### src/rtl/alu_seq_pkg.sv
// Shared types and constants for the ez8 execute sequencer.
package alu_seq_pkg;

  typedef enum logic [2:0] {
    StIdle,
    StRead,
    StLoad,
    StExec,
    StWrite
  } seq_state_e;

  // Instruction word field positions.
  localparam int unsigned OPC_HI = 15;
  localparam int unsigned OPC_LO = 12;
  localparam int unsigned SEL_HI = 11;
  localparam int unsigned SEL_LO = 9;
  localparam int unsigned DIR    = 8;
  localparam int unsigned OPD_HI = 7;
  localparam int unsigned OPD_LO = 0;

  localparam logic [3:0] OP_GET   = 4'h0;
  localparam logic [3:0] OP_SHIFT = 4'h1;
  localparam logic [3:0] OP_ARITH = 4'h2;
  localparam logic [3:0] OP_LOGIC = 4'h3;
  localparam logic [3:0] OP_SET   = 4'h4;
  localparam logic [3:0] OP_MISC  = 4'hF;

  // Register-class ops take their operand from the register file.
  function automatic logic is_reg_class(input logic [3:0] opc);
    return !opc[2] || (opc == OP_MISC);
  endfunction

endpackage

### src/rtl/alu_sequencer_if.sv
// Instruction handshake, register-file port and architectural state outputs.
interface alu_sequencer_if;
  logic [15:0] instr;
  logic        instr_valid;
  logic        instr_ready;
  logic        reg_req;
  logic        reg_we;
  logic [7:0]  reg_addr;
  logic [7:0]  reg_wdata;
  logic        reg_gnt;
  logic [7:0]  reg_rdata;
  logic [7:0]  accum_out;
  logic        z_flag;
  logic        c_flag;
  logic        done;
  logic        err;

  modport slave (
    input  instr, instr_valid, reg_gnt, reg_rdata,
    output instr_ready, reg_req, reg_we, reg_addr, reg_wdata,
           accum_out, z_flag, c_flag, done, err
  );

  modport master (
    output instr, instr_valid, reg_gnt, reg_rdata,
    input  instr_ready, reg_req, reg_we, reg_addr, reg_wdata,
           accum_out, z_flag, c_flag, done, err
  );
endinterface

### src/rtl/alu_sequencer_alu.sv
// Combinational ez8 ALU: computes result, flags and write enables for one op.
module alu
  import alu_seq_pkg::*;
(
  input  logic [3:0] opcode_i,
  input  logic [2:0] selector_i,
  input  logic       direction_i,
  input  logic [7:0] operand_i,
  input  logic [7:0] regvalue_i,
  input  logic [7:0] accum_i,
  input  logic       cin_i,
  output logic [7:0] result_o,
  output logic       zout_o,
  output logic       cout_o,
  output logic       accum_write_o,
  output logic       reg_write_o,
  output logic       z_write_o,
  output logic       c_write_o
);

  logic [7:0] val;
  logic [8:0] sum;
  logic       use_dir;

  // Decode op; direction=0 targets ACC, direction=1 targets the register.
  always_comb begin
    val           = is_reg_class(opcode_i) ? regvalue_i : operand_i;
    sum           = 9'd0;
    use_dir       = 1'b0;
    accum_write_o = 1'b0;
    reg_write_o   = 1'b0;
    z_write_o     = 1'b0;
    c_write_o     = 1'b0;
    if (opcode_i == OP_MISC) begin
      use_dir   = 1'b1;
      z_write_o = 1'b1;
      c_write_o = 1'b1;
      case (selector_i)
        3'd0:    sum = {1'b0, val} + 9'd1;
        3'd1:    sum = {1'b0, val} + 9'h0ff;
        default: sum = 9'd0;
      endcase
    end else if (!opcode_i[3]) begin
      case ({2'b00, opcode_i[1:0]})
        OP_GET: begin
          // LD copies the value into ACC; PUT stores ACC to the register.
          if (direction_i) begin
            sum         = {1'b0, accum_i};
            reg_write_o = 1'b1;
          end else begin
            sum           = {1'b0, val};
            accum_write_o = 1'b1;
            z_write_o     = 1'b1;
          end
        end
        OP_SHIFT: begin
          use_dir   = 1'b1;
          z_write_o = 1'b1;
          c_write_o = 1'b1;
          case (selector_i)
            3'd1:    sum = {val[0], 1'b0, val[7:1]};
            3'd2:    sum = {val, cin_i};
            3'd3:    sum = {val[0], cin_i, val[7:1]};
            default: sum = {val, 1'b0};
          endcase
        end
        OP_ARITH: begin
          use_dir   = 1'b1;
          z_write_o = 1'b1;
          c_write_o = 1'b1;
          case (selector_i)
            3'd1:    sum = {1'b0, accum_i} + {1'b0, ~val} + 9'd1;
            3'd2:    sum = {1'b0, accum_i} + {1'b0, val} + {8'd0, cin_i};
            3'd3:    sum = {1'b0, accum_i} + {1'b0, ~val} + {8'd0, cin_i};
            default: sum = {1'b0, accum_i} + {1'b0, val};
          endcase
        end
        default: begin
          use_dir   = 1'b1;
          z_write_o = 1'b1;
          case (selector_i)
            3'd1:    sum = {1'b0, accum_i | val};
            3'd2:    sum = {1'b0, accum_i ^ val};
            3'd3:    sum = {1'b0, ~val};
            default: sum = {1'b0, accum_i & val};
          endcase
        end
      endcase
    end
    if (use_dir) begin
      accum_write_o = !direction_i;
      reg_write_o   = direction_i;
    end
    result_o = sum[7:0];
    cout_o   = sum[8];
    zout_o   = (sum[7:0] == 8'd0);
  end

endmodule

### src/rtl/alu_sequencer.sv
// Multi-cycle execute controller: fetches register operands, drives the ALU and
// commits ACC, Z/C and register write-backs.
module alu_sequencer
  import alu_seq_pkg::*;
#(
  parameter logic [7:0] ACC_RESET = 8'h00
) (
  input logic            clk,
  input logic            reset,
  alu_sequencer_if.slave bus
);

  seq_state_e  state_q;
  logic [15:0] ir_q;
  logic [7:0]  regv_q, acc_q, wdata_q, addr_q;
  logic        z_q, c_q, req_q, we_q, done_q, err_q, ready_q;

  logic [7:0] alu_result, alu_regvalue;
  logic       alu_zout, alu_cout, alu_acc_we, alu_reg_we, alu_z_we, alu_c_we;
  logic       ir_reg_class;

  assign ir_reg_class = is_reg_class(ir_q[OPC_HI:OPC_LO]);
  // Literal-class ops must not see a stale register value.
  assign alu_regvalue = ir_reg_class ? regv_q : 8'd0;

  alu u_alu (
    .opcode_i      (ir_q[OPC_HI:OPC_LO]),
    .selector_i    (ir_q[SEL_HI:SEL_LO]),
    .direction_i   (ir_q[DIR]),
    .operand_i     (ir_q[OPD_HI:OPD_LO]),
    .regvalue_i    (alu_regvalue),
    .accum_i       (acc_q),
    .cin_i         (c_q),
    .result_o      (alu_result),
    .zout_o        (alu_zout),
    .cout_o        (alu_cout),
    .accum_write_o (alu_acc_we),
    .reg_write_o   (alu_reg_we),
    .z_write_o     (alu_z_we),
    .c_write_o     (alu_c_we)
  );

  // Sequencer FSM with registered handshake and register-port outputs.
  always_ff @(posedge clk or posedge reset) begin
    if (reset) begin
      state_q <= StIdle;
      ir_q    <= 16'd0;
      regv_q  <= 8'd0;
      acc_q   <= ACC_RESET;
      wdata_q <= 8'd0;
      addr_q  <= 8'd0;
      z_q     <= 1'b0;
      c_q     <= 1'b0;
      req_q   <= 1'b0;
      we_q    <= 1'b0;
      done_q  <= 1'b0;
      err_q   <= 1'b0;
      ready_q <= 1'b1;
    end else begin
      done_q <= 1'b0;
      err_q  <= 1'b0;
      case (state_q)
        StIdle: begin
          if (bus.instr_valid && ready_q) begin
            ir_q    <= bus.instr;
            ready_q <= 1'b0;
            if (is_reg_class(bus.instr[OPC_HI:OPC_LO])) begin
              req_q   <= 1'b1;
              we_q    <= 1'b0;
              addr_q  <= bus.instr[OPD_HI:OPD_LO];
              state_q <= StRead;
            end else begin
              state_q <= StExec;
            end
          end
        end
        StRead: begin
          if (bus.reg_gnt) begin
            req_q   <= 1'b0;
            state_q <= StLoad;
          end
        end
        StLoad: begin
          regv_q  <= bus.reg_rdata;
          state_q <= StExec;
        end
        StExec: begin
          if (alu_acc_we) acc_q <= alu_result;
          if (alu_z_we)   z_q   <= alu_zout;
          if (alu_c_we)   c_q   <= alu_cout;
          if (alu_reg_we && ir_reg_class) begin
            wdata_q <= alu_result;
            req_q   <= 1'b1;
            we_q    <= 1'b1;
            state_q <= StWrite;
          end else begin
            // A register write from a literal op has no address to go to.
            err_q   <= alu_reg_we;
            done_q  <= 1'b1;
            ready_q <= 1'b1;
            state_q <= StIdle;
          end
        end
        StWrite: begin
          if (bus.reg_gnt) begin
            req_q   <= 1'b0;
            we_q    <= 1'b0;
            done_q  <= 1'b1;
            ready_q <= 1'b1;
            state_q <= StIdle;
          end
        end
        default: state_q <= StIdle;
      endcase
    end
  end

  assign bus.instr_ready = ready_q;
  assign bus.reg_req     = req_q;
  assign bus.reg_we      = we_q;
  assign bus.reg_addr    = addr_q;
  assign bus.reg_wdata   = wdata_q;
  assign bus.accum_out   = acc_q;
  assign bus.z_flag      = z_q;
  assign bus.c_flag      = c_q;
  assign bus.done        = done_q;
  assign bus.err         = err_q;

endmodule

### src/flat_wrapper.sv
// flat-port wrapper written by rule: the top's interface ports become plain ports
module alu_sequencer_flat import alu_seq_pkg::*;
#(
  parameter logic [7:0] ACC_RESET = 8'h00
)
  (clk, reset, bus_instr, bus_instr_valid, bus_reg_gnt, bus_reg_rdata, bus_instr_ready, bus_reg_req, bus_reg_we, bus_reg_addr, bus_reg_wdata, bus_accum_out, bus_z_flag, bus_c_flag, bus_done, bus_err);
  alu_sequencer_if bus_i ();
  input logic clk;
  input logic reset;
  input wire logic [$bits(bus_i.instr)-1:0] bus_instr;
  input wire logic [$bits(bus_i.instr_valid)-1:0] bus_instr_valid;
  input wire logic [$bits(bus_i.reg_gnt)-1:0] bus_reg_gnt;
  input wire logic [$bits(bus_i.reg_rdata)-1:0] bus_reg_rdata;
  output wire logic [$bits(bus_i.instr_ready)-1:0] bus_instr_ready;
  output wire logic [$bits(bus_i.reg_req)-1:0] bus_reg_req;
  output wire logic [$bits(bus_i.reg_we)-1:0] bus_reg_we;
  output wire logic [$bits(bus_i.reg_addr)-1:0] bus_reg_addr;
  output wire logic [$bits(bus_i.reg_wdata)-1:0] bus_reg_wdata;
  output wire logic [$bits(bus_i.accum_out)-1:0] bus_accum_out;
  output wire logic [$bits(bus_i.z_flag)-1:0] bus_z_flag;
  output wire logic [$bits(bus_i.c_flag)-1:0] bus_c_flag;
  output wire logic [$bits(bus_i.done)-1:0] bus_done;
  output wire logic [$bits(bus_i.err)-1:0] bus_err;
  assign bus_i.instr = bus_instr;
  assign bus_i.instr_valid = bus_instr_valid;
  assign bus_i.reg_gnt = bus_reg_gnt;
  assign bus_i.reg_rdata = bus_reg_rdata;
  assign bus_instr_ready = bus_i.instr_ready;
  assign bus_reg_req = bus_i.reg_req;
  assign bus_reg_we = bus_i.reg_we;
  assign bus_reg_addr = bus_i.reg_addr;
  assign bus_reg_wdata = bus_i.reg_wdata;
  assign bus_accum_out = bus_i.accum_out;
  assign bus_z_flag = bus_i.z_flag;
  assign bus_c_flag = bus_i.c_flag;
  assign bus_done = bus_i.done;
  assign bus_err = bus_i.err;
  alu_sequencer #(.ACC_RESET(ACC_RESET)) u_core (.clk(clk), .reset(reset), .bus(bus_i));
endmodule
### config.mk
export PLATFORM = ihp-sg13g2
export DESIGN_NAME = alu_sequencer_flat
export DESIGN_NICKNAME = d
export VERILOG_FILES = /design/src/rtl/alu_seq_pkg.sv /design/src/rtl/alu_sequencer_if.sv /design/src/rtl/alu_sequencer_alu.sv /design/src/rtl/alu_sequencer.sv /design/src/flat_wrapper.sv
export SDC_FILE = /design/constraint.sdc
export NUM_CORES = 1
export LEC_CHECK = 0
export BUFFER_PORTS_ARGS = -buffer_cell sg13g2_buf_2
export CAP_MARGIN = 20
export CORE_ASPECT_RATIO = 1.1
export CORE_MARGIN = 22
export CORE_UTILIZATION = 40
export DETAILED_ROUTE_END_ITERATION = 10
export GPL_ROUTABILITY_DRIVEN = 1
export SYNTH_ARGS = -nofsm -noshare
export SYNTH_HDL_FRONTEND = slang
export SYNTH_SLANG_ARGS = --single-unit
### constraint.sdc
create_clock -name clk -period 2.8 [get_ports clk]
set_input_delay 0.14 -clock clk [delete_from_list [all_inputs] [get_ports clk]]
set_output_delay 0.14 -clock clk [all_outputs]
set_load 0.05 [all_outputs]
== Yosys cells after proc, flatten, opt, wreduce, memory -nomap -nowiden ==
Cells that the tools add are included.
Storage, ports and cells
  register bits after elaboration: 58
  input port bits: 28
  output and inout port bits: 31
  word-level logic and storage cells: 118
Cells by class
  add/subtract/negate cells: 7
  equality and inequality tests: 18
  multiplexer cells: 51
  bitwise logic cells: 4
  reduce and logical (&&, ||, !) cells: 25
Operators by type and width (number)
  one-hot mux 9 bit (3 select lines): 3
  2-to-1 mux 1 bit: 32
  one-hot mux 8 bit (3 select lines): 1
  adder 8 x 8 -> 9 bit: 2
  adder 9 x 1 -> 9 bit: 2
  2-to-1 mux 9 bit: 2
  one-hot mux 9 bit (2 select lines): 1
  2-to-1 mux 8 bit: 2
  one-hot mux 3 bit (5 select lines): 1
  == test 3 x 2 -> 1 bit, second input constant: 4
  2-to-1 mux 3 bit: 4
  AND reduction 2 bit: 5
  AND reduction 5 bit: 2
  adder 8 x 1 -> 9 bit, second input constant: 1
  adder 8 x 8 -> 9 bit, second input constant: 1
  adder 9 x 1 -> 9 bit, second input constant: 1
  one-hot mux 1 bit (3 select lines): 3
  bitwise AND 8 bit: 1
  == test 4 bit, second input constant: 2
  zero test 8 bit: 1
  inequality test 2 x 1 -> 1 bit, second input constant: 4
  inverter 8 bit: 1
  bitwise OR 8 bit: 1
  bitwise XOR 8 bit: 1
  16 further kinds: 27

== Longest topological paths before layout ==
Gate-level depths: netlist of run 1.
  depth after elaboration: 11
  gate-level depth with buffers: 18
  gate-level depth less buffers: 12

== Hierarchy ==
Synthesis of run 1 repeated with hierarchy kept, for this count alone.
Unflattened totals
  cell total of the unflattened synthesis: 758
  area total of the unflattened synthesis: 10074.4 um^2
By module, submodules not included
  alu: instances 1, cells each 581, area an instance 5623.8 um^2, sequential area each 0.0 um^2
  alu_sequencer: instances 1, cells each 177, area an instance 4450.6 um^2, sequential area each 2841.4 um^2

== Least setup slack after synthesis of run 1 ==
Ideal clock, no wire load.
  kind: flip-flop to flip-flop
  start: register u_core.acc_q[0], in the netlist u_core.bus.accum_out[0]
  end: register u_core.z_q, in the netlist u_core.bus.z_flag
  library setup time: 0.139 ns
  arrival time: 2.291 ns
  data required time: 2.661 ns
  setup slack: 0.370 ns
  cell stages (with the launch flop): 15
  buffers on the path: 2
  clock period less this slack: 2.430 ns
  path through: dfrbpq_1 buf_1 and2_1 nand4_1 and3_1 a221oi_1 buf_2 a21oi_1 or4_1 a21o_2 a221oi_1 xor2_1 a221oi_1 nand4_1 a221oi_1
Between the ends
  word-level cells in the longest chain between the ends: 7
  elaborated cells between the ends (all ways): 15
  those cells by class: add/sub: 5; mux: 6; bitwise: 3; reduce/logical: 1
Ends and longest elaborated chain
  start, declared: line alu_sequencer.sv:15  | logic [7:0] regv_q, acc_q, wdata_q, addr_q;
  start signal, assigned: line alu_sequencer.sv:88  | if (alu_acc_we) acc_q <= alu_result;
  adder 8 x 8 -> 9 bit (on tied branches)
  adder 9 x 1 -> 9 bit (on tied branches): line alu_sequencer_alu.sv:74, alu_sequencer_alu.sv:72, alu_sequencer_alu.sv:73
  one-hot mux 9 bit (3 select lines): line alu_sequencer_alu.sv:71  | case (selector_i)
  one-hot mux 9 bit (3 select lines) (*): line alu_sequencer_alu.sv:44  | case ({2'b00, opcode_i[1:0]})
  2-to-1 mux 9 bit (*): line alu_sequencer_alu.sv:43  | end else if (!opcode_i[3]) begin
  2-to-1 mux 9 bit (*): line alu_sequencer_alu.sv:34  | if (opcode_i == OP_MISC) begin
  zero test 8 bit (*): line alu_sequencer_alu.sv:96  | zout_o = (sum[7:0] == 8'd0);
  end signal, assigned: line alu_sequencer.sv:89  | if (alu_z_we) z_q <= alu_zout;
  end, declared: line alu_sequencer.sv:16  | logic z_q, c_q, req_q, we_q, done_q, err_q, ready_q;
Mark *: on every way between the ends. The rest lies on a longest branch, timed or not.
A chain may end at the register's enable or synchronous reset.

== Worst setup path after layout of run 1 ==
  start: register u_core.ir_q[15]
  end: register u_core.acc_q[7], in the netlist u_core.bus.accum_out[7]
Between the ends
  word-level cells in the longest chain between the ends: 10
  elaborated cells between the ends (all ways): 28
  those cells by class: add/sub: 7; eq/ne: 1; mux: 14; bitwise: 4; reduce/logical: 2
Ends and longest elaborated chain
  start, declared: line alu_sequencer.sv:14  | logic [15:0] ir_q;
  start signal, assigned: line alu_sequencer.sv:65  | ir_q <= bus.instr;
  == test 4 bit: line alu_seq_pkg.sv:30, alu_sequencer_alu.sv:34
  logical OR 1 bit: line alu_seq_pkg.sv:30  | return !opc[2] || (opc == OP_MISC);
  2-to-1 mux 8 bit: line alu_sequencer_alu.sv:27  | val = is_reg_class(opcode_i) ? regvalue_i : operand_i;
  inverter 8 bit: line alu_sequencer_alu.sv:72, alu_sequencer_alu.sv:74, alu_sequencer_alu.sv:84
  adder 8 x 8 -> 9 bit: line alu_sequencer_alu.sv:72, alu_sequencer_alu.sv:74
  adder 9 x 1 -> 9 bit (on tied branches): line alu_sequencer_alu.sv:74, alu_sequencer_alu.sv:72
  one-hot mux 9 bit (3 select lines): line alu_sequencer_alu.sv:71
  one-hot mux 9 bit (3 select lines): line alu_sequencer_alu.sv:44
  2-to-1 mux 9 bit: line alu_sequencer_alu.sv:43
  2-to-1 mux 9 bit: line alu_sequencer_alu.sv:34
Several ways; a longest one is shown, not always the timed one.

==> results of run 1 <==
-- per-layer routing --
metal,vias to the layer above,wire (microns),global-route usage
Metal5,-,86,0
Metal2,2842,12690,0.2201
Metal4,12,2519,0.004505
Metal3,349,11370,0.1265
Metal1,3087,-,-
-- final cells by class --
type | count | area, sq um | share of cell area
clock buffer | 17 | 749.3 | 0.06378
clock inverter | 6 | 32.66 | 0.002780
inverter | 26 | 143.3 | 0.01220
multi-input combinational | 635 | 6604 | 0.5622
sequential | 58 | 2845 | 0.2422
timing repair buffer | 170 | 1374 | 0.1169
-- worst reg2reg max path, delay by kind of cell, from the launching register on --
family	cells	stage delay (ns)
buf+inv	4	0.47
flops	1	0.20
simple gates	6	0.84
xor+xnor	1	0.17
compound gates	5	0.86
-- layout by cell type (no fill, tap or decap), types with 16 or more instances in the layout --
cell type  synthesis  routed
buf_1             64     101
o21ai_1           91      91
nand2_1           87      86
nor2_1            70      70
buf_2             15      67
a21oi_1           60      60
dfrbpq_1          58      56
mux2_1            49      49
xnor2_1           32      32
inv_1             25      31
and2_1            31      30
nand3_1           29      29
nor3_1            26      26
a221oi_1          25      25
a22oi_1           24      24
a21o_1            19      19
buf_16             0      16
-- metrics by stage --
step | util | TNS [ns]
after global placement | 0.4255 | 0
after floorplan | - | 0
after global routing | 0.4628 | -0.1402
final | 0.4628 | 0
after CTS | 0.4576 | 0
after detailed placement | 0.4255 | 0
-- flip-flops by register name, summed over array words and instances (netlist names), 3 cells and up --
signal                flops
u_core.ir_q              16
u_core.bus.accum_out      8
u_core.bus.reg_addr       8
u_core.bus.reg_wdata      8
u_core.regv_q             8
u_core.state_q            3
-- what timing repair did --
item	4_1_cts	5_1_grt
hold endpoints to repair	2	0
hold buffers	2	0
setup buffers	0	15
gates resized for setup	0	10
setup endpoints to repair	0	6
-- how the worst min path moves through the flow --
stage	startpoint	end	slack [ns]	depth (start not counted)
floorplan	bus_reg_gnt	u_core.state_q[2]$_DFFE_PP0P_	0.22	1
global placement	u_core.bus.reg_wdata[5]$_DFFE_PP0P_	u_core.bus.reg_wdata[5]$_DFFE_PP0P_	0.28	2
detailed placement	u_core.bus.reg_wdata[5]$_DFFE_PP0P_	u_core.bus.reg_wdata[5]$_DFFE_PP0P_	0.28	2
CTS	bus_instr[14]	u_core.ir_q[14]$_DFFE_PP0P_	0.002	3
global route	bus_instr[14]	u_core.ir_q[14]$_DFFE_PP0P_	0.004	3
finish	bus_instr[14]	u_core.ir_q[14]$_DFFE_PP0P_	0.02	3
-- logic make-up after synthesis --
group,synth area share
compound gates,0.2204
mux,0.08658
flops,0.2767
buf+inv,0.08075
simple gates,0.2847
xor+xnor,0.05089
==> impl_metrics.tcl, run 1 <==
set metrics [dict create \
    status "complete, but fails checks" \
    violations "max-fanout violations" \
    hold_viol_final 0 \
    cts_tree "done" \
    wirelength_microns 26670 \
    die_area_sq_um 41730 \
    num_vias 6290 \
    placed_cell_area_sq_um 10800 \
    fillCellCount 1582 \
    slowest_delay_ns 0.26 \
    dpl.hpwl_microns 21510 \
    portBuffers 58 \
    clock_sinks 58 \
    clock_latency_ns 0.29 \
    fin_nets 936 \
    tapCellCount 0 \
    drv_cap 0 \
    crit_top_cell "a221oi_1" \
    yosys-top-cells-count "o21ai_1, nand2_1, nor2_1" \
    period_needed_ns 2.676 \
    setup_viol 0 \
    fin_area_sq_um 11750 \
    hold_ws_ns 0.01713 \
    grt_first_pass_wirelength_microns 40350 \
    initial_core_util 0.4045 \
    cp-end-kind "flop" \
    clkTransAtPathRegs_ns 0.03 \
    drtAntennaViolNets 0 \
    yosysWarningCount 1 \
    clk_path_buf_depth 2 \
    rows 44 \
    reg2reg_to "u_core.bus.accum_out[7]$_DFFE_PP0P_" \
    grt_overflow_total 0 \
    crit_start "u_core.ir_q[15]$_DFFE_PP0P_" \
    cts_root_buffer "buf_8" \
    crit_cells 16 \
    max_freq_ghz 0.3737 \
    syn-num-nets 830 \
    drtPass1Iterations 5 \
    reg2regPathDepth 16 \
    required_ns 2.97 \
    hold_path.class "in -> reg" \
    synth_area_sq_um 10270 \
    dpl_worst_slack_ns 0.05979 \
    gp_congestion 0.5356 \
    worst_setup_path_start_kind "flop" \
    h-tree-depth 4 \
    drv_fanout 1 \
    vias_per_cell 6.897 \
    layout-drive-gt1-share 0.1053 \
    yosys.cell_types.count 35 \
    synth_area_leaders "dfrbpq_1, mux2_1, o21ai_1" \
    yosysTopAreaCell "dfrbpq_1" \
    slew_violations 0 \
    die_w_microns 196.8 \
    worstMarginPinSlew_ns 0.3816 \
    synth_seq_area_share 0.2767 \
    dp.cells 872 \
    crit_buf_inv 4 \
    antenna_found_initial 0 \
    cts_buffers 17 \
    finalCritPeriodShare 0.9557 \
    clock_skew_ns 0.003002 \
    route.detailed.drc 0 \
    yosysMostFrequentCell "o21ai_1" \
    diodes 0 \
    crit_slowest_cell "a221oi_1" \
    area_delta_synth_final_pct 14.40 \
    core_area_sq_um 25390 \
    worstSetupPathType "reg -> reg" \
    first_global_vias 5829 \
    dieHeight_microns 212.1 \
    setup_ws_ns 0.1239 \
    slew-limit-headroom 0.8478 \
    io_pins 59 \
    grt_max_degree 17 \
    grt_usage 0.08492 \
    r2r_start "u_core.ir_q[15]$_DFFE_PP0P_" \
    rrSetupSlack_ns 0.12 \
    path_max_fanout 6 \
    ys.flop_type "dfrbpq_1" \
    final_cells 912 \
    yosysTopAreaCellShare 0.2767 \
    cp_cell_sequence "nand3_1, a221oi_1, buf_2, buf_1, a221oi_1, or2_1, a221oi_1, or4_1, nand3_1, a221oi_1, buf_1, nand3_1, xnor2_1, buf_1, nand2_1, a21oi_1" \
    netlist_instances 802 \
    synth_area_per_cell_sq_um 12.80 \
    cp-endpoint "u_core.bus.accum_out[7]$_DFFE_PP0P_" \
    crit_family "compound AO/OA/AOI/OAI gates" \
    routedWlPerCell_microns 29.24 \
    cp.arrival_ns 2.85 \
    first_iter_violations 514 \
    ys_seq_elements 58 \
]
Power of run 1 is not shown: default switching activity piles up to over one toggle a cycle in this logic, so the estimate is an artifact.
==> run 2: changes to the inputs <==
--- a/config.mk
+++ b/config.mk
@@ -7,11 +7,14 @@
 export LEC_CHECK = 0
 export BUFFER_PORTS_ARGS = -buffer_cell sg13g2_buf_2
 export CAP_MARGIN = 20
+export CELL_PAD_IN_SITES_DETAIL_PLACEMENT = 1
+export CELL_PAD_IN_SITES_GLOBAL_PLACEMENT = 2
 export CORE_ASPECT_RATIO = 1.1
 export CORE_MARGIN = 22
-export CORE_UTILIZATION = 40
+export CORE_UTILIZATION = 38
 export DETAILED_ROUTE_END_ITERATION = 10
 export GPL_ROUTABILITY_DRIVEN = 1
+export PLACE_DENSITY_LB_ADDON = 0.1
 export SYNTH_ARGS = -nofsm -noshare
 export SYNTH_HDL_FRONTEND = slang
 export SYNTH_SLANG_ARGS = --single-unit
==> run 2 against run 1 <==
The flow still finishes with violations (max-fanout violations); non-clock buffer count grew 32; worst hold slack improved by 0.011 ns; highest routed layer unchanged; first-iteration DRC count fell by 14%; core utilization decreased by 0.79 points; routed wire length is 21% higher; final cell count increased by 3.5%; maximum frequency about the same; sequential cell count unchanged; global-route usage grew 1.5 points.
==> impl_metrics.tcl, run 2 (same netlist as run 1, synthesis figures left out) <==
set metrics [dict create \
    status "complete, but fails checks" \
    violations "max-fanout violations" \
    die_area_sq_um 43440 \
    drv_fanout 1 \
    first_global_vias 6619 \
    tapCellCount 0 \
    hold_ws_ns 0.02842 \
    wl_metal4_microns 2213 \
    path_max_fanout 6 \
    grt_first_pass_wirelength_microns 48650 \
    cts_tree "done" \
    final_common_cell "buf_1" \
    cp.arrival_ns 2.85 \
    die_w_microns 200.7 \
    dpl.hpwl_microns 26220 \
    setup_ws_ns 0.1230 \
    dp.cells 887 \
    io_pins 59 \
    clock_skew_ns 0.003908 \
    hold_path.class "in -> reg" \
    cts_buffers 17 \
    largest_reg_flops 16 \
    clock_latency_ns 0.30 \
    regMostFlops "u_core.ir_q" \
    reg2regPathDepth 19 \
    first_iter_violations 441 \
    portBuffers 58 \
    crit_start "u_core.ir_q[13]$_DFFE_PP0P_" \
    area_delta_synth_final_pct 17.90 \
    grt_usage 0.09995 \
    drtPass1Iterations 5 \
    setup_viol 0 \
    routedWlPerCell_microns 34.29 \
    drtAntennaViolNets 0 \
    max_freq_ghz 0.3736 \
    antenna_found_initial 0 \
    fin_nets 968 \
    clk_path_buf_depth 2 \
    wirelength_microns 32370 \
    dpl_worst_slack_ns -0.2024 \
    postLayoutCoreUtil 0.4549 \
    clock_sinks 58 \
    wl_metal2_microns 16500 \
    initial_core_util 0.3858 \
    worstSetupPathType "reg -> reg" \
    final_cells 944 \
    r2r_start "u_core.ir_q[13]$_DFFE_PP0P_" \
    worst_setup_path_start_kind "flop" \
    hp-start "bus_instr[12]" \
    dieHeight_microns 216.4 \
    route.detailed.drc 0 \
    gp_congestion 0.5347 \
    vias_per_cell 6.980 \
    grt_max_degree 17 \
    clkTransAtPathRegs_ns 0.03 \
    h-tree-depth 4 \
    slew_violations 0 \
    top_layer_used "Metal5" \
    hold_path_depth 3 \
    rows 45 \
    required_ns 2.97 \
    worstMarginPinSlew_ns 0.9054 \
    dr_wl_metal3_microns 13590 \
    core_area_sq_um 26620 \
    grt_overflow_total 0 \
    cp-end-kind "flop" \
    mostFrequentLayoutCells "buf_1, o21ai_1, nand2_1" \
    diodes 0 \
    drv_cap 0 \
    slew-limit-headroom 0.6389 \
    finalCritPeriodShare 0.9561 \
    layout-drive-gt1-share 0.1186 \
    cts_root_buffer "buf_8" \
    hold_viol_final 0 \
    num_vias 6589 \
    period_needed_ns 2.677 \
]
## run 2: final timing paths
kind / slack [ns] / to
setup / recovery: 0.12 / u_core.bus.accum_out[7]$_DFFE_PP0P_
min in group asynchronous: 0.21 / u_core.bus.reg_addr[7]$_DFFE_PP0P_
hold / removal: 0.03 / u_core.ir_q[12]$_DFFE_PP0P_
hold reg to reg: 0.29 / u_core.bus.reg_wdata[5]$_DFFE_PP0P_
max in group asynchronous: 1.84 / u_core.regv_q[2]$_DFFE_PP0P_
setup reg to reg: 0.12 / u_core.bus.accum_out[7]$_DFFE_PP0P_
## run 2: stage by stage
step                TNS, ns  instance area (sq um)
CTS                       0                  11880
detailed placement  -0.4117                  10910
finish                    0                  12110
global placement          0                  10910
floorplan                 0                  10270
global route        -0.1385                  12110
## run 2: final cells by class
type,count,area (sq um)
Sequential cell,58,2845
Clock inverter,6,32.66
Fill cell,1974,14510
Clock buffer,17,749.3
Timing Repair Buffer,202,1691
Multi-Input combinational cell,635,6646
Inverter,26,143.3
## run 2: timing repair
action / CTS / global route
resized for setup: 1 / 16
endpoints found under the setup margin: 6 / 6
hold buffers: 7 / 0
endpoints found under the hold margin: 7 / 0
setup buffers: 9 / 18
pin swaps: 3 / 24
## run 2: critical path: stages (launching register included)
cell      delay, ns
dfrbpq_2       0.21
nand3_1        0.18
buf_1          0.12
a221oi_1       0.16
buf_2          0.13
buf_1          0.10
and2_1         0.09
a221oi_1       0.07
buf_2          0.12
a21oi_1        0.16
or4_1          0.16
nand3_1        0.12
a221oi_1       0.18
buf_2          0.13
buf_1          0.07
nand3_1        0.12
xnor2_1        0.17
buf_1          0.11
nand2_1        0.05
a21oi_1        0.08
## run 2: per-layer routing
| metal | vias up | GRT usage |
|---|---|---|
| Metal1 | 3156 | - |
| Metal2 | 3157 | 0.2512 |
| Metal3 | 267 | 0.1496 |
| Metal4 | 9 | 0.009824 |
| Metal5 | - | 0 |
Power of run 2 is left out for the same reason.
